The PDK used here is ASAP7 with modified .lib files: the timing, capacitance and power values were changed, while the .lef, .gds and wire RC files are unchanged. All results below are for the modified .lib, and differ from what the original PDK gives.

===== config.mk =====
export PLATFORM = asap7
export DESIGN_NAME = nios_system_sqrt_coproc_flat
export DESIGN_NICKNAME = d
export VERILOG_FILES = /design/src/rtl/nios_sqrt_pkg.sv /design/src/rtl/nios_system_sqrt_coproc_if.sv /design/src/rtl/sqrt_step.sv /design/src/rtl/nios_system_sqrt_coproc.sv /design/src/flat_wrapper.sv
export SDC_FILE = /design/constraint.sdc
export NUM_CORES = 1
export LEC_CHECK = 0
export BUFFER_PORTS_ARGS = -buffer_cell BUFx4_ASAP7_75t_R
export CAP_MARGIN = 0
export CORE_UTILIZATION = 48
export CORNER = WC
export CTS_CLUSTER_DIAMETER = 8
export DETAILED_ROUTE_END_ITERATION = 12
export GPL_ROUTABILITY_DRIVEN = 0
export GPL_TIMING_DRIVEN = 0
export PLACE_DENSITY = 0.68
export SLEW_MARGIN = 20
export SYNTH_ARGS = -nofsm -noshare
export SYNTH_HDL_FRONTEND = slang
export SYNTH_SLANG_ARGS = --single-unit
export WC_NLDM_LIB_FILES = /design/modified/asap7sc7p5t_AO_RVT_SS_nldm_211120.lib /design/modified/asap7sc7p5t_INVBUF_RVT_SS_nldm_220122.lib /design/modified/asap7sc7p5t_OA_RVT_SS_nldm_211120.lib /design/modified/asap7sc7p5t_SIMPLE_RVT_SS_nldm_211120.lib /design/modified/asap7sc7p5t_SEQ_RVT_SS_nldm_220123.lib

===== constraint.sdc =====
# times in ps, capacitances in fF
create_clock -name clock -period 855 [get_ports clock]
set_input_delay 85.5 -clock clock [delete_from_list [all_inputs] [get_ports clock]]
set_output_delay 85.5 -clock clock [all_outputs]
set_load 1 [all_outputs]

===== src/rtl/nios_sqrt_pkg.sv =====
// Shared definitions for the square-root coprocessor: register map, CSR bit
// positions and FSM state encoding.
package nios_sqrt_pkg;

  localparam logic [1:0] ADDR_DATA = 2'd0;
  localparam logic [1:0] ADDR_CSR  = 2'd1;
  localparam logic [1:0] ADDR_ROOT = 2'd2;
  localparam logic [1:0] ADDR_REM  = 2'd3;

  localparam int CSR_BUSY    = 0;
  localparam int CSR_DONE    = 1;
  localparam int CSR_OVERRUN = 2;
  localparam int CSR_IRQ_EN  = 8;

  // CSR write-side bit positions
  localparam int CSR_WR_IRQ_EN  = 0;
  localparam int CSR_WR_DONE    = 1;
  localparam int CSR_WR_OVERRUN = 2;

  typedef enum logic {
    IDLE = 1'b0,
    RUN  = 1'b1
  } state_t;

endpackage


===== src/rtl/nios_system_sqrt_coproc_if.sv =====
// Avalon-MM slave bundle for the square-root coprocessor, plus its level
// interrupt line.
interface nios_system_sqrt_coproc_if;
  logic [1:0]  address;
  logic        chipselect;
  logic        write;
  logic [31:0] writedata;
  logic        read;
  logic [31:0] readdata;
  logic        irq;

  modport master (
    output address, chipselect, write, writedata, read,
    input  readdata, irq
  );

  modport slave (
    input  address, chipselect, write, writedata, read,
    output readdata, irq
  );
endinterface


===== src/rtl/sqrt_step.sv =====
// One restoring digit-by-digit square-root iteration: consumes the next two
// operand bits and produces one root bit.
module sqrt_step #(
  parameter int ROOT_W = 16
) (
  input  logic [ROOT_W:0]   rem,
  input  logic [ROOT_W-1:0] root,
  input  logic [1:0]        top2,
  output logic [ROOT_W:0]   rem_next,
  output logic [ROOT_W-1:0] root_next
);

  logic [ROOT_W+2:0] t;
  logic [ROOT_W+2:0] sub;
  logic [ROOT_W+2:0] d;
  logic              fits;
  logic              unused_d_hi;

  // Held one bit wider than strictly needed so the borrow is an unsigned
  // compare; the remainder always fits back into ROOT_W+1 bits.
  assign t    = {rem, top2};
  assign sub  = {1'b0, root, 2'b01};
  assign fits = (t >= sub);
  assign d    = t - sub;

  assign rem_next  = fits ? d[ROOT_W:0] : t[ROOT_W:0];
  assign root_next = {root[ROOT_W-2:0], fits};

  assign unused_d_hi = ^d[ROOT_W+2:ROOT_W+1];

endmodule


===== src/rtl/nios_system_sqrt_coproc.sv =====
// Integer square-root coprocessor on the Nios II Avalon-MM slave fabric.
// state | meaning
// IDLE  | waiting for a DATA write; results and flags hold
// RUN   | one root bit resolved per clock, counter counts down to 0
module nios_system_sqrt_coproc
  import nios_sqrt_pkg::*;
#(
  parameter int WIDTH = 32
) (
  input  logic                      clock,
  input  logic                      reset_n,
  nios_system_sqrt_coproc_if.slave  avs
);

  localparam int ROOT_W = WIDTH / 2;
  localparam int CNT_W  = $clog2(ROOT_W + 1);

  state_t             state_q, state_d;
  logic [WIDTH-1:0]   operand_q, op_q;
  logic [ROOT_W-1:0]  root_acc, root_q, root_step;
  logic [ROOT_W:0]    rem_acc, rem_q, rem_step;
  logic [CNT_W-1:0]   cnt_q;
  logic               done_q, overrun_q, irq_en_q;
  logic               wr_en, data_wr, csr_wr, start, finish, busy;
  logic               unused_read;

  assign wr_en   = avs.chipselect & avs.write;
  assign data_wr = wr_en && (avs.address == ADDR_DATA);
  assign csr_wr  = wr_en && (avs.address == ADDR_CSR);
  assign busy    = (state_q == RUN);

  sqrt_step #(.ROOT_W(ROOT_W)) u_step (
    .rem       (rem_acc),
    .root      (root_acc),
    .top2      (op_q[WIDTH-1 -: 2]),
    .rem_next  (rem_step),
    .root_next (root_step)
  );

  always_ff @(posedge clock or negedge reset_n) begin
    if (!reset_n) state_q <= IDLE;
    else          state_q <= state_d;
  end

  always_comb begin
    state_d = state_q;
    start   = 1'b0;
    finish  = 1'b0;
    case (state_q)
      IDLE: if (data_wr) begin
        start   = 1'b1;
        state_d = RUN;
      end
      RUN: if (cnt_q == CNT_W'(1)) begin
        finish  = 1'b1;
        state_d = IDLE;
      end
      default: state_d = IDLE;
    endcase
  end

  always_ff @(posedge clock or negedge reset_n) begin
    if (!reset_n) begin
      operand_q <= '0;
      op_q      <= '0;
      root_acc  <= '0;
      rem_acc   <= '0;
      root_q    <= '0;
      rem_q     <= '0;
      cnt_q     <= '0;
      done_q    <= 1'b0;
      overrun_q <= 1'b0;
      irq_en_q  <= 1'b0;
    end else begin
      if (start) begin
        operand_q <= avs.writedata[WIDTH-1:0];
        op_q      <= avs.writedata[WIDTH-1:0];
        root_acc  <= '0;
        rem_acc   <= '0;
        cnt_q     <= CNT_W'(ROOT_W);
      end else if (busy) begin
        op_q     <= op_q << 2;
        root_acc <= root_step;
        rem_acc  <= rem_step;
        cnt_q    <= cnt_q - CNT_W'(1);
      end

      // Visible results only change when a run completes
      if (finish) begin
        root_q <= root_step;
        rem_q  <= rem_step;
      end

      if (finish)                                    done_q <= 1'b1;
      else if (start)                                done_q <= 1'b0;
      else if (csr_wr && avs.writedata[CSR_WR_DONE]) done_q <= 1'b0;

      if (data_wr && busy)                              overrun_q <= 1'b1;
      else if (csr_wr && avs.writedata[CSR_WR_OVERRUN]) overrun_q <= 1'b0;

      if (csr_wr) irq_en_q <= avs.writedata[CSR_WR_IRQ_EN];
    end
  end

  always_comb begin
    avs.readdata = '0;
    case (avs.address)
      ADDR_DATA: avs.readdata = 32'(operand_q);
      ADDR_CSR: begin
        avs.readdata[CSR_BUSY]    = busy;
        avs.readdata[CSR_DONE]    = done_q;
        avs.readdata[CSR_OVERRUN] = overrun_q;
        avs.readdata[CSR_IRQ_EN]  = irq_en_q;
      end
      ADDR_ROOT: avs.readdata = 32'(root_q);
      ADDR_REM:  avs.readdata = 32'(rem_q);
      default:   avs.readdata = '0;
    endcase
  end

  assign avs.irq = done_q & irq_en_q;

  // Reads are side-effect free and readdata is address-driven only
  assign unused_read = avs.read;

endmodule


===== src/flat_wrapper.sv =====
// flat-port wrapper written by rule: the top's interface ports become plain ports
module nios_system_sqrt_coproc_flat import nios_sqrt_pkg::*;
#(
  parameter int WIDTH = 32
)
  (clock, reset_n, avs_address, avs_chipselect, avs_write, avs_writedata, avs_read, avs_readdata, avs_irq);
  nios_system_sqrt_coproc_if avs_i ();
  input  logic clock;
  input  logic reset_n;
  input wire logic [$bits(avs_i.address)-1:0] avs_address;
  input wire logic [$bits(avs_i.chipselect)-1:0] avs_chipselect;
  input wire logic [$bits(avs_i.write)-1:0] avs_write;
  input wire logic [$bits(avs_i.writedata)-1:0] avs_writedata;
  input wire logic [$bits(avs_i.read)-1:0] avs_read;
  output wire logic [$bits(avs_i.readdata)-1:0] avs_readdata;
  output wire logic [$bits(avs_i.irq)-1:0] avs_irq;
  assign avs_i.address = avs_address;
  assign avs_i.chipselect = avs_chipselect;
  assign avs_i.write = avs_write;
  assign avs_i.writedata = avs_writedata;
  assign avs_i.read = avs_read;
  assign avs_readdata = avs_i.readdata;
  assign avs_irq = avs_i.irq;
  nios_system_sqrt_coproc #(.WIDTH(WIDTH)) u_core (.clock(clock), .reset_n(reset_n), .avs(avs_i));
endmodule

===== asap7_excerpts/config.mk =====
# Excerpt of asap7/config.mk
# A value set with ?= is a default, which the design's own settings replace.
export DONT_USE_CELLS          = *x1p*_ASAP7* *xp*_ASAP7*
export DONT_USE_CELLS          += SDF* ICG*
export IO_PLACER_H             ?= M4
export IO_PLACER_V             ?= M5
export PLACE_DENSITY ?= 0.60
export MIN_ROUTING_LAYER       ?= M2
export MIN_CLK_ROUTING_LAYER   ?= M4
export MAX_ROUTING_LAYER       ?= M7

===== asap7_excerpts/tech.lef =====
# Excerpt of asap7/lef/asap7_tech_1x_201209.lef
LAYER M2
  TYPE ROUTING ;
  DIRECTION HORIZONTAL ;
  WIDTH 0.018 ;
  PITCH 0.045 0.036 ;
END M2
LAYER M3
  TYPE ROUTING ;
  DIRECTION VERTICAL ;
  PITCH 0.036 ;
  WIDTH 0.018 ;
END M3
LAYER M4
  TYPE ROUTING ;
  DIRECTION HORIZONTAL ;
  PITCH 0.048 ;
  WIDTH 0.024 ;
END M4
LAYER M5
  TYPE ROUTING ;
  DIRECTION VERTICAL ;
  PITCH 0.048 ;
  WIDTH 0.024 ;
END M5
LAYER M6
  TYPE ROUTING ;
  DIRECTION HORIZONTAL ;
  PITCH 0.064 ;
  WIDTH 0.032 ;
END M6
LAYER M7
  TYPE ROUTING ;
  DIRECTION VERTICAL ;
  PITCH 0.064 ;
  WIDTH 0.032 ;
  TYPE ROUTING ;
  DIRECTION VERTICAL ;
END M7
# Excerpt of asap7/lef/asap7sc7p5t_28_R_1x_220121a.lef
SITE asap7sc7p5t
  CLASS CORE ;
  SIZE 0.054 BY 0.270 ;
END asap7sc7p5t

===== asap7_excerpts/setRC.tcl =====
# Excerpt of asap7/setRC.tcl
# kohm/um and fF/um, for estimates until the routed wires are extracted.
set_layer_rc -layer M2 -resistance 4.62311E-02 -capacitance 1.84542E-01
set_layer_rc -layer M3 -resistance 3.63251E-02 -capacitance 1.53955E-01
set_layer_rc -layer M4 -resistance 2.03083E-02 -capacitance 1.89434E-01
set_layer_rc -layer M5 -resistance 1.93005E-02 -capacitance 1.71593E-01
set_layer_rc -layer M6 -resistance 1.18619E-02 -capacitance 1.76146E-01
set_layer_rc -layer M7 -resistance 1.25311E-02 -capacitance 1.47030E-01
set_wire_rc -signal -resistance 3.23151E-02 -capacitance 1.73323E-01
set_wire_rc -clock -resistance 5.13971E-02 -capacitance 1.44549E-01

===== asap7_excerpts/modified/cells.lib =====
/* modified .lib: these are not the original PDK's values */
/* Excerpt of the modified library that the flow read. It holds, for a selection of cell families,
   the type with the most instances after synthesis. Some cells of the worst setup path after
   synthesis are included. Some of that path's arcs have their delay table, with only the index
   points near the path's slews and loads. Of an arc's conditions, only those that set its delay on
   the path are kept. Further tables are examples, with their first few index points only. All files
   have the units and conditions of the first. Everything else is left out. */
/* /design/modified/asap7sc7p5t_AO_RVT_SS_nldm_211120.lib (modified) */
library (asap7sc7p5t_AO_RVT_SS_nldm_211120) {
  delay_model : table_lookup;
  capacitive_load_unit (1,ff);
  leakage_power_unit : "1pW";
  time_unit : "1ps";
  voltage_unit : "1V";
  nom_voltage : 0.63;
  lu_table_template (delay_template_7x7_x1) {
    variable_1 : input_net_transition;
    variable_2 : total_output_net_capacitance;
  }
  power_lut_template (power_template_7x7_x1) {
    variable_1 : input_transition_time;
    variable_2 : total_output_net_capacitance;
  }
  cell (AO21x1_ASAP7_75t_R) {
    area : 0.08748;
    leakage_power () {
      value : 2010.42;
    }
    pin (Y) {
      direction : output;
      function : "(A1 * A2) + (B)";
      max_capacitance : 46.08;
      timing () {
        related_pin : "A1";
        timing_sense : positive_unate;
        timing_type : combinational;
        cell_rise (delay_template_7x7_x1) {
          index_1 ("5, 10");
          index_2 ("0.72, 1.44, 2.88");
          values ( \
            "26.2475, 31.8328, 42.1231", \
            "27.5907, 33.1793, 43.4681" \
          );
        }
      }
      internal_power () {
        related_pin : "B";
        when : "(!A1 * !A2)";
        rise_power (power_template_7x7_x1) {
          index_1 ("5, 10, 20");
          index_2 ("0.72, 1.44");
          values ( \
            "0.0726593, 0.0750429", \
            "0.0705546, 0.0730304", \
            "0.0666849, 0.0688755" \
          );
        }
      }
    }
    pin (A1) {
      direction : input;
      capacitance : 0.478491;
    }
    pin (A2) {
      direction : input;
      capacitance : 0.491274;
    }
    pin (B) {
      direction : input;
      capacitance : 0.492101;
    }
  }
}
/* /design/modified/asap7sc7p5t_INVBUF_RVT_SS_nldm_220122.lib (modified) */
library (asap7sc7p5t_INVBUF_RVT_SS_nldm_211120) {
  lu_table_template (delay_template_7x7_x1) {
    variable_1 : input_net_transition;
    variable_2 : total_output_net_capacitance;
  }
  cell (BUFx2_ASAP7_75t_R) {
    area : 0.0729;
    leakage_power () {
      value : 1753.89;
    }
    pin (Y) {
      direction : output;
      function : "A";
      max_capacitance : 92.16;
    }
    pin (A) {
      direction : input;
      capacitance : 0.420395;
    }
  }
  cell (BUFx6f_ASAP7_75t_R) {
    area : 0.1458;
    pin (Y) {
      direction : output;
      function : "A";
      max_capacitance : 184.32;
      timing () {
        related_pin : "A";
        timing_sense : positive_unate;
        timing_type : combinational;
        cell_fall (delay_template_7x7_x1) {
          index_1 ("20, 40");
          index_2 ("2.88, 5.76");
          values ( \
            "27.944, 31.2267", \
            "34.6181, 37.9233" \
          );
        }
      }
    }
    pin (A) {
      direction : input;
      capacitance : 0.928969;
    }
  }
  cell (INVx1_ASAP7_75t_R) {
    area : 0.04374;
    leakage_power () {
      value : 1110.24;
    }
    pin (Y) {
      direction : output;
      function : "!A";
      max_capacitance : 46.08;
      timing () {
        related_pin : "A";
        timing_sense : negative_unate;
        timing_type : combinational;
        cell_rise (delay_template_7x7_x1) {
          index_1 ("5, 10, 20");
          index_2 ("0.72, 1.44, 2.88");
          values ( \
            "10.2341, 15.062, 24.5951", \
            "12.0567, 16.9179, 26.4618", \
            "15.6663, 20.6297, 30.1951" \
          );
        }
      }
    }
    pin (A) {
      direction : input;
      capacitance : 0.399349;
    }
  }
}
/* /design/modified/asap7sc7p5t_OA_RVT_SS_nldm_211120.lib (modified) */
library (asap7sc7p5t_OA_RVT_SS_nldm_211120) {
  lu_table_template (delay_template_7x7_x1) {
    variable_1 : input_net_transition;
    variable_2 : total_output_net_capacitance;
  }
  cell (OA211x2_ASAP7_75t_R) {
    area : 0.11664;
    leakage_power () {
      value : 3209.95;
    }
    pin (Y) {
      direction : output;
      function : "(A1 * B * C) + (A2 * B * C)";
      max_capacitance : 92.16;
      timing () {
        related_pin : "A2";
        timing_sense : positive_unate;
        timing_type : combinational;
        cell_fall (delay_template_7x7_x1) {
          index_1 ("20, 40, 80");
          index_2 ("1.44, 2.88");
          values ( \
            "73.9584, 82.5611", \
            "82.1321, 90.7341", \
            "99.4683, 108.049" \
          );
        }
      }
    }
    pin (A1) {
      direction : input;
      capacitance : 0.307712;
    }
    pin (A2) {
      direction : input;
      capacitance : 0.327354;
    }
    pin (B) {
      direction : input;
      capacitance : 0.248161;
    }
    pin (C) {
      direction : input;
      capacitance : 0.255106;
    }
  }
}
/* /design/modified/asap7sc7p5t_SIMPLE_RVT_SS_nldm_211120.lib (modified) */
library (asap7sc7p5t_SIMPLE_RVT_SS_nldm_211120) {
  lu_table_template (delay_template_7x7_x1) {
    variable_1 : input_net_transition;
    variable_2 : total_output_net_capacitance;
  }
  power_lut_template (power_template_7x7_x1) {
    variable_1 : input_transition_time;
    variable_2 : total_output_net_capacitance;
  }
  cell (AND2x2_ASAP7_75t_R) {
    area : 0.08748;
    pin (Y) {
      direction : output;
      function : "(A * B)";
      max_capacitance : 92.16;
      timing () {
        related_pin : "B";
        timing_sense : positive_unate;
        timing_type : combinational;
        cell_rise (delay_template_7x7_x1) {
          index_1 ("40, 80, 160");
          index_2 ("1.44, 2.88");
          values ( \
            "37.1968, 42.558", \
            "45.9502, 51.4697", \
            "57.9844, 63.727" \
          );
        }
      }
    }
    pin (A) {
      direction : input;
      capacitance : 0.434071;
    }
    pin (B) {
      direction : input;
      capacitance : 0.475676;
    }
  }
  cell (AND3x1_ASAP7_75t_R) {
    area : 0.08748;
    leakage_power () {
      value : 2231.54;
    }
    pin (Y) {
      direction : output;
      function : "(A * B * C)";
      max_capacitance : 46.08;
    }
    pin (A) {
      direction : input;
      capacitance : 0.532208;
    }
    pin (B) {
      direction : input;
      capacitance : 0.495799;
    }
    pin (C) {
      direction : input;
      capacitance : 0.495033;
    }
  }
  cell (FAx1_ASAP7_75t_R) {
    area : 0.20412;
    pin (CON) {
      direction : output;
      function : "(!A * !B) + (!A * !CI) + (!B * !CI)";
      max_capacitance : 46.08;
      timing () {
        related_pin : "CI";
        timing_sense : negative_unate;
        timing_type : combinational;
        when : "(A * !B)";
        cell_fall (delay_template_7x7_x1) {
          index_1 ("20, 40, 80");
          index_2 ("1.44, 2.88, 5.76");
          values ( \
            "43.9134, 61.9762, 97.5727", \
            "53.5619, 71.2047, 107.313", \
            "70.6447, 91.0979, 126.813" \
          );
        }
      }
    }
    pin (SN) {
      direction : output;
      function : "(A * B * !CI) + (A * !B * CI) + (!A * B * CI) + (!A * !B * !CI)";
      max_capacitance : 46.08;
    }
    pin (A) {
      direction : input;
      capacitance : 1.27788;
    }
    pin (B) {
      direction : input;
      capacitance : 1.39823;
    }
    pin (CI) {
      direction : input;
      capacitance : 1.06104;
    }
  }
  cell (MAJx2_ASAP7_75t_R) {
    area : 0.13122;
    leakage_power () {
      value : 3874.54;
    }
    pin (Y) {
      direction : output;
      function : "(A * B) + (A * C) + (B * C)";
      max_capacitance : 92.16;
    }
    pin (A) {
      direction : input;
      capacitance : 0.422469;
    }
    pin (B) {
      direction : input;
      capacitance : 0.795135;
    }
    pin (C) {
      direction : input;
      capacitance : 0.670792;
    }
  }
  cell (NAND2x1_ASAP7_75t_R) {
    area : 0.08748;
    leakage_power () {
      value : 1754.23;
    }
    pin (Y) {
      direction : output;
      function : "(!A) + (!B)";
      max_capacitance : 46.08;
      internal_power () {
        related_pin : "B";
        rise_power (power_template_7x7_x1) {
          index_1 ("5, 10");
          index_2 ("0.72, 1.44");
          values ( \
            "0.0913521, 0.0942094", \
            "0.0876002, 0.091178" \
          );
        }
      }
    }
    pin (A) {
      direction : input;
      capacitance : 0.628931;
    }
    pin (B) {
      direction : input;
      capacitance : 0.628622;
    }
  }
  cell (NAND3x2_ASAP7_75t_R) {
    area : 0.2916;
    pin (Y) {
      direction : output;
      function : "(!A) + (!B) + (!C)";
      max_capacitance : 92.16;
      timing () {
        related_pin : "C";
        timing_sense : negative_unate;
        timing_type : combinational;
        cell_rise (delay_template_7x7_x1) {
          index_1 ("20, 40, 80");
          index_2 ("1.44, 2.88");
          values ( \
            "36.8703, 44.0498", \
            "47.5179, 54.5145", \
            "64.8318, 73.9099" \
          );
        }
      }
    }
    pin (A) {
      direction : input;
      capacitance : 1.67772;
    }
    pin (B) {
      direction : input;
      capacitance : 1.6383;
    }
    pin (C) {
      direction : input;
      capacitance : 1.50026;
    }
  }
  cell (NOR2x1_ASAP7_75t_R) {
    area : 0.08748;
    leakage_power () {
      value : 2312.83;
    }
    pin (Y) {
      direction : output;
      function : "(!A * !B)";
      max_capacitance : 46.08;
      timing () {
        related_pin : "A";
        timing_sense : negative_unate;
        timing_type : combinational;
        cell_rise (delay_template_7x7_x1) {
          index_1 ("5, 10, 20");
          index_2 ("0.72, 1.44");
          values ( \
            "13.5264, 18.037", \
            "15.1095, 19.6536", \
            "17.8501, 22.4281" \
          );
        }
      }
    }
    pin (A) {
      direction : input;
      capacitance : 0.864989;
    }
    pin (B) {
      direction : input;
      capacitance : 0.879202;
    }
  }
  cell (OR3x1_ASAP7_75t_R) {
    area : 0.08748;
    leakage_power () {
      value : 1790.59;
    }
    pin (Y) {
      direction : output;
      function : "(A) + (B) + (C)";
      max_capacitance : 46.08;
      timing () {
        related_pin : "C";
        timing_sense : positive_unate;
        timing_type : combinational;
        cell_fall (delay_template_7x7_x1) {
          index_1 ("5, 10, 20");
          index_2 ("0.72, 1.44, 2.88");
          values ( \
            "60.8184, 68.6075, 81.3425", \
            "62.4393, 70.2359, 82.9943", \
            "65.2686, 73.0532, 85.7833" \
          );
        }
      }
    }
    pin (A) {
      direction : input;
      capacitance : 0.395409;
    }
    pin (B) {
      direction : input;
      capacitance : 0.36785;
    }
    pin (C) {
      direction : input;
      capacitance : 0.368225;
    }
  }
  cell (TIEHIx1_ASAP7_75t_R) {
    area : 0.04374;
    leakage_power () {
      value : 0.891531;
    }
    pin (H) {
      direction : output;
      function : "1";
    }
  }
  cell (XNOR2x2_ASAP7_75t_R) {
    area : 0.16038;
    leakage_power () {
      value : 3542.36;
    }
    pin (Y) {
      direction : output;
      function : "(A * B) + (!A * !B)";
      max_capacitance : 92.16;
      timing () {
        related_pin : "A";
        timing_sense : positive_unate;
        timing_type : combinational;
        when : "B";
        cell_rise (delay_template_7x7_x1) {
          index_1 ("5, 10, 20");
          index_2 ("1.44, 2.88, 5.76");
          values ( \
            "40.6046, 48.0982, 61.0459", \
            "42.2898, 49.786, 62.7349", \
            "45.611, 53.0935, 66.0464" \
          );
        }
      }
    }
    pin (A) {
      direction : input;
      capacitance : 0.784906;
    }
    pin (B) {
      direction : input;
      capacitance : 0.747148;
    }
  }
}
/* /design/modified/asap7sc7p5t_SEQ_RVT_SS_nldm_220123.lib (modified) */
library (asap7sc7p5t_SEQ_RVT_SS_nldm_220123) {
  lu_table_template (delay_template_7x7) {
    variable_1 : input_net_transition;
    variable_2 : total_output_net_capacitance;
  }
  power_lut_template (passive_power_template_7x1) {
    variable_1 : input_transition_time;
  }
  cell (DFFASRHQNx1_ASAP7_75t_R) {
    area : 0.37908;
    leakage_power () {
      value : 6246.85;
    }
    pin (QN) {
      direction : output;
      function : "IQN";
      max_capacitance : 46.08;
      timing () {
        related_pin : "CLK";
        timing_sense : non_unate;
        timing_type : rising_edge;
        cell_rise (delay_template_7x7) {
          index_1 ("5, 10, 20");
          index_2 ("1.44, 2.88, 5.76");
          values ( \
            "126.984, 147.477, 181.395", \
            "129.806, 150.293, 184.21", \
            "135.47, 155.96, 189.877" \
          );
        }
      }
    }
    pin (CLK) {
      direction : input;
      capacitance : 0.308127;
      internal_power () {
        when : "(!D * !RESETN * !SETN * !QN)";
        rise_power (passive_power_template_7x1) {
          index_1 ("5, 10, 20");
          values ( \
            "0.169814, 0.168557, 0.166565" \
          );
        }
      }
    }
    pin (D) {
      direction : input;
      capacitance : 0.374746;
    }
    pin (RESETN) {
      direction : input;
      capacitance : 0.499858;
    }
    pin (SETN) {
      direction : input;
      capacitance : 0.728751;
    }
    ff (IQN,IQNN) {
      clear : "!SETN";
      clocked_on : "CLK";
      next_state : "!D";
      preset : "!RESETN";
    }
  }
}

The following results are with the modified .lib, not the original.
* Word-level counts from Yosys, hierarchy flattened *
Cells that the tools add are included.

storage, ports and cells
  latch bits = 0
  register bits = 139
  bits in read-only memories = 0
  word-level logic and storage cells = 54
  memories = 0
  input bits = 39
  memory bits (writable) = 0
  output and inout bits = 33

cells by class
  mux-type cells = 24
  shifts and indexed selects = 0
  bitwise gates (word level) = 3
  $add $sub $neg = 2
  eq/ne operators = 4
  multiply operators = 0
  reduce and logical (&&, ||, !) cells = 9
  magnitude comparators = 1
  div/mod/pow operators = 0

operators with widths
  kind                                                                   number
  23-bit case mux with 3 select lines                                    1
  32-bit 2-to-1 mux                                                      2
  17-bit 2-to-1 mux                                                      3
  16-bit 2-to-1 mux                                                      2
  19-bit by 18-bit greater-or-equal comparator with 1-bit output         1
  17-bit subtractor                                                      1
  5-bit case mux with 3 select lines                                     1
  3-bit case mux with 4 select lines                                     1
  1-bit 2-to-1 mux                                                       10
  5-bit 2-to-1 mux                                                       2
  5-bit by 1-bit equality test with 1-bit output, second input constant  1
  1-bit logical AND                                                      5
  5-bit by 1-bit subtractor with 5-bit output, second input constant     1
  2-bit equality test, second input constant                             2
  1-bit case mux with 4 select lines                                     1
  2-bit nonzero test                                                     2
  3-bit nonzero test                                                     1
  1-bit bitwise AND                                                      2
  2-bit by 1-bit equality test with 1-bit output, second input constant  1
  2-bit logical NOT                                                      1
  1-bit case mux with 2 select lines                                     1
  1-bit inverter                                                         1

* Logic depth before layout (Yosys ltp) *
  word-level depth = 6
  depth in mapped cells = 11
  depth with buffers taken out = 9

* By module *
A second synthesis with hierarchy kept.

second synthesis, totals
  cells, all modules = 846
  area total of the unflattened synthesis = 122.749 sq um

modules (own cells, without submodules)
  module                   area an instance (sq um)  cells an instance  seq. area each (sq um)  times used
  nios_system_sqrt_coproc  97.467                    618                52.692                  1
  sqrt_step                25.282                    228                0.000                   1

* Least setup slack after synthesis *
OpenSTA, ideal clock, no wires.

  path kind = register to register
  start point = register u_core.op_q[30]
  end point = register u_core.rem_acc[11]
  library setup time = 63.0 ps
  arrival time = 736.4 ps
  buffers on the path = 1
  clock period less this slack = 799.4 ps
  setup slack = 55.6 ps
  stages on the path, launching flop included = 11
  data required time = 792.0 ps
  path through = DFFASRHQNx1 -> AND2x2 -> FAx1 -> MAJx2 -> OA211x2 -> OA211x2 -> OA21x2 -> OR2x6 -> BUFx6f -> OR3x1 -> NAND3x2

between the ends
  cells in the longest elaborated chain, start to end = 4
  elaborated cells on any way between the ends = 5
  classes of those cells = 1 x add/sub; 1 x order compare; 3 x mux

ends and longest elaborated chain
  element                                                                                              RTL line                          source
  from (decl)                                                                                          nios_system_sqrt_coproc.sv:19     logic [WIDTH-1:0] operand_q, op_q;
  from (signal assigned)                                                                               nios_system_sqrt_coproc.sv:77     op_q <= avs.writedata[WIDTH-1:0];
  from (signal assigned)                                                                               nios_system_sqrt_coproc.sv:82     op_q <= op_q << 2;
  17-bit subtractor or 19-bit by 18-bit greater-or-equal comparator with 1-bit output (tied branches)  sqrt_step.sv:24, sqrt_step.sv:23
  17-bit 2-to-1 mux *                                                                                  sqrt_step.sv:26                   assign rem_next = fits ? d[ROOT_W:0] : t[ROOT_W:0];
  17-bit 2-to-1 mux *                                                                                  nios_system_sqrt_coproc.sv:81     end else if (busy) begin
  17-bit 2-to-1 mux *                                                                                  nios_system_sqrt_coproc.sv:75     if (start) begin
  to (signal assigned)                                                                                 nios_system_sqrt_coproc.sv:84     rem_acc <= rem_step;
  to (decl)                                                                                            nios_system_sqrt_coproc.sv:21     logic [ROOT_W:0] rem_acc, rem_q, rem_step;

Every way passes the cells marked *; elsewhere a longest branch is shown, timed or not. The select of a mux whose other input is x is not followed.
A chain may end at the register's enable or synchronous reset.

* Worst setup path after layout *
  start point = register u_core.op_q[30]
  end point = register u_core.rem_q[15]

between the ends
  cells in the longest elaborated chain, start to end = 2
  elaborated cells on any way between the ends = 3
  classes of those cells = 1 x add/sub; 1 x order compare; 1 x mux

ends and longest elaborated chain
  element                                                                                              RTL line                          source
  17-bit subtractor or 19-bit by 18-bit greater-or-equal comparator with 1-bit output (tied branches)  sqrt_step.sv:24, sqrt_step.sv:23
  17-bit 2-to-1 mux *                                                                                  sqrt_step.sv:26
  to (signal assigned)                                                                                 nios_system_sqrt_coproc.sv:91     rem_q <= rem_step;
  to (decl)                                                                                            nios_system_sqrt_coproc.sv:21

Every way passes the cells marked *; elsewhere a longest branch is shown, timed or not.

* The excerpt's cells in the synthesized netlist *
instances and area
  cell type                      number  total area (sq um)
  DFFASRHQNx1                    139     52.692
  AO21x1                         114     9.973
  BUFx2                          83      6.051
  NAND2x1                        75      6.561
  INVx1                          71      3.106
  AND3x1                         58      5.074
  OA211x2                        51      5.949
  NOR2x1                         45      3.937
  XNOR2x2                        25      4.010
  AND2x2                         18      1.575
  OR3x1                          13      1.137
  MAJx2                          7       0.919
  NAND3x2                        3       0.875
  FAx1                           1       0.204
  BUFx6f                         1       0.146
  TIEHIx1                        1       0.044
  types not in the excerpt (22)  129     15.732
  all cells                      834     117.981

* Slew, load and delay along the worst setup path after synthesis *
OpenSTA, ideal clock, no wires.

launch
  path kind = register to register
  clock arrival at the launching flip-flop = 0.0 ps

arc by arc
  cell type    pins       edge in and out  input slew (ps)  fanout  output load (fF)  arc delay (ps)
  DFFASRHQNx1  CLK to QN  rise to rise     0.0              4       2.34              137.0
  AND2x2       B to Y     rise to rise     82.9             2       1.73              47.5
  FAx1         CI to CON  rise to fall     21.6             2       1.45              44.8
  MAJx2        C to Y     fall to fall     79.0             2       0.92              80.5
  OA211x2      A2 to Y    fall to fall     25.3             3       1.14              74.3
  OA211x2      A1 to Y    fall to fall     32.4             2       0.69              73.2
  OA21x2       A1 to Y    fall to fall     29.1             5       2.78              66.2
  OR2x6        B to Y     fall to fall     34.7             5       3.51              67.2
  BUFx6f       A to Y     fall to fall     27.3             10      4.53              32.3
  OR3x1        C to Y     fall to fall     14.8             1       1.43              71.5
  NAND3x2      C to Y     fall to rise     39.2             1       0.37              41.9

end of the path
  arrival time = 736.4 ps
  data required time = 792.0 ps
  setup slack = 55.6 ps

The following results are with the modified .lib, not the original.
==> run_results.csv <==
group,metric,value,unit
worst_setup_path,path_cells,"BUFx3 > AND2x2 > FAx1 > MAJx2 > OA211x2 > OA211x2 > OA21x2 > BUFx4f > OR3x1 > OAI21x1 > OA21x2 > BUFx2",
die,die_h,17.7,µm
cts,cts_made_buffers,17,
timing,fmax,1190,MHz
placed_design,dp_slack,-15.0,ps
cts,clkTransAtPathRegs,21,ps
cells_and_area,fin_area,143,µm²
placed_design,placed_area,135,µm²
worst_setup_path,path_class,"reg2reg",
cts,clock_sinks,139,
synthesis,synth_warnings,1,
cts,cts-root-buf,"BUFx4",
timing,period_minus_slack,842,ps
cells_and_area,fill_cells,1319,
cts,htree_levels,4,
routing,via_per_inst,7.14,
synthesis,netlist_instances,834,
cts,cts_tree,"built",
cells_and_area,utilization,0.594,
placed_design,placed_cells,1157,
synthesis,synth-seq-area-share,0.447,
routing,dr_wl_m4,233,µm
routing,initialDrtViolationCount,119,
routing,wl_m2,1030,µm
synthesis,avgSynthCellArea,0.141,µm²
die,start_util,0.491,
die,die_w,17.7,µm
flow_run,maxCapViolCount,0,
global_routing,grt_max_degree,55,
timing,setup_viol,0,
synthesis,synth-seq-cells,139,
synthesis,synth_top_flop_cell,"DFFASRHQNx1",
die,rows,57,
routing,drt_wl_total,2710,µm
die,ios,72,
timing,grt_setup_unrepaired,"yes",
placed_design,dp_hpwl,2040,µm
global_routing,grt_pass1_wl,4160,µm
timing,fin_crit_sh,0.985,
timing,fin_ws,12.8,ps
routing,num_vias,8656,
power_and_ir_drop,power.leakage,1.82,µW
cells_and_area,area_growth,20.9,%
synthesis,async_reset_ff_frac,1.00,
global_routing,grt_use_total,0.104,
cells_and_area,drive_gt1_frac,0.335,
worst_setup_path,start_kind,"flip-flop",
worst_setup_path,crit_path_end_kind,"flip-flop",
worst_setup_path,max_stage_delay,120,ps
routing,maxUsedRoutingLayer,"M5",
power_and_ir_drop,powerDensity,5810,nW/µm²
cells_and_area,antennaDiodeCount,0,
cts,cts_buffer_depth,2,
outcome,status,"complete, no violations",
placed_design,portBuffers,69,
cells_and_area,fin_cells,1213,
routing,ant_nets,0,
die,core_area,240,µm²
cells_and_area,nNetsFinal,1126,
routing,dr.pass1.iters,4,
global_routing,gr-total-overflow,0,
worst_setup_path,cp_data_required_time,919,ps
cells_and_area,mostFrequentLayoutCells,"DFFASRHQNx1 (139), TIEHIx1 (139), AO21x1 (114)",
routing,wl_per_cell,2.23,µm
global_routing,grt_pass1_vias,7742,
timing,tightest_slew,216,ps
worst_setup_path,crit_path_top_delay_cell,"DFFASRHQNx1",
timing,fin_skew,7.36,ps
synthesis,synth_cell_types,38,
timing,drv_slew,0,
power_and_ir_drop,total_power,829,µW
timing,finalHoldViolations,0,
routing,drc_errors,0,
power_and_ir_drop,vdd_drop_max,0.00221,V
cts,clkLatencyLatePin,112,ps
worst_setup_path,crit_arrival,906,ps
die,dieArea,312,µm²
worst_setup_path,crit_fanout,10,
timing,relSlewSlack,0.326,
min_path,hold_class,"in2reg",
routing,wl_m3,1380,µm
synthesis,netlist_area,118,µm²
## sequential cells by signal, summed over array words and instances (netlist names)
register          cells
u_core.irq_en_q       1
u_core.operand_q     32
u_core.root_q        16
u_core.op_q          32
u_core.root_acc      16
u_core.overrun_q      1
u_core.busy           1
u_core.cnt_q          5
u_core.rem_q         17
u_core.rem_acc       17
u_core.done_q         1
## report_power, final
group / internal, µW / leakage (µW) / total, µW / switching, µW
sequential: 209 / 0.525 / 259 / 49.7
clock: 51.8 / 0.101 / 106 / 54.1
combinational: 238 / 1.19 / 464 / 225
## metal layers
layer / vias to the layer above / track usage
M3: 490 / 0.214
M2: 4935 / 0.248
M7: - / 0
M4: 69 / 0.0215
M1: 3162 / -
M6: 0 / 0
M5: 0 / 0.0258
## per-stage QoR
| stage | setup TNS (ps) | hold slack, ps |
|---|---|---|
| after floorplan | 0 | 42.6 |
| after global placement | -40.0 | 116 |
| after detailed placement | -41.0 | 72.9 |
| after CTS | 0 | 2.21 |
| after global routing | -17.4 | 0.0351 |
| final | 0 | 7.08 |
## cells in the mapped netlist (2+ instances only)
master / number / area share
AO21x1: 114 / 0.085
XOR2x2: 6 / 0.0082
XNOR2x1: 4 / 0.0059
AOI21x1: 36 / 0.036
AOI22x1: 2 / 0.0025
DFFASRHQNx1: 139 / 0.45
OA211x2: 51 / 0.050
OA33x2: 2 / 0.0025
NAND2x1: 75 / 0.056
OAI22x1: 2 / 0.0025
OAI21x1: 6 / 0.0059
XNOR2x2: 25 / 0.034
BUFx2: 83 / 0.051
NOR2x1: 45 / 0.033
AND3x1: 58 / 0.043
NAND3x2: 3 / 0.0074
AND2x2: 18 / 0.013
OR3x1: 13 / 0.0096
AOI211x1: 3 / 0.0044
AND4x1: 4 / 0.0035
NOR3x1: 2 / 0.0027
OR2x2: 5 / 0.0037
AO32x1: 4 / 0.0040
OA21x2: 37 / 0.032
INVx1: 71 / 0.026
AO22x1: 8 / 0.0089
MAJx2: 7 / 0.0078
## timing repair
item                                    4_1_cts  5_1_grt
endpoints found under the setup margin        5        6
hold buffers                                  3       15
resized for setup                             0        2
pin swaps                                     0        9
hold endpoints to repair                     40       16
setup buffers                                 1        5
## area by class of cell
type	count	area (µm²)	share of cell area
clock inverters	15	2.27	0.0159
multi-input cells	538	55.9	0.392
tie cells	139	6.08	0.0426
flip-flops and latches	139	52.7	0.369
inverters	71	3.11	0.0218
repair buffers	95	9.62	0.0675
clock buffers	17	3.37	0.0236
plain buffers	85	6.33	0.0444
well taps	114	3.32	0.0233
## critical path: cells and delay by family (launching register included)
kind            cells  cell delay [ps]
simple gates        2              105
fa+ha+maj           2              141
flops               1              120
compound gates      5              318
buf+inv             3              107
## path summary, 6_finish.rpt
path | startpoint | endpoint | slack, ps | depth (start not counted)
max in group asynchronous | reset_n | u_core.root_acc[14] | 709 | 5
min in group asynchronous | reset_n | u_core.operand_q[3] | 27 | 5
worst max register to register | u_core.op_q[30] | u_core.rem_q[15] | 13 | 12
worst min register to register | u_core.op_q[28] | u_core.op_q[30] | 108 | 1
worst max-delay path | u_core.op_q[30] | u_core.rem_q[15] | 13 | 12
worst min-delay path | avs_writedata[17] | u_core.operand_q[17] | 7 | 2
## logic make-up (layout without fill, tap and decap cells)
| logic type | Yosys count | count (layout) | synth area share |
|---|---|---|---|
| AOI/OAI and AO/OA | 270 | 270 | 0.241 |
| adders and majority gates | 8 | 8 | 0.00952 |
| xor gates and xnor gates | 35 | 35 | 0.0481 |
| other | 1 | 139 | 0.000371 |
| buffers and inverters | 156 | 283 | 0.0796 |
| DFF | 139 | 139 | 0.447 |
| and+or+nand+nor | 225 | 225 | 0.175 |
(Power assumes the default switching activity.)
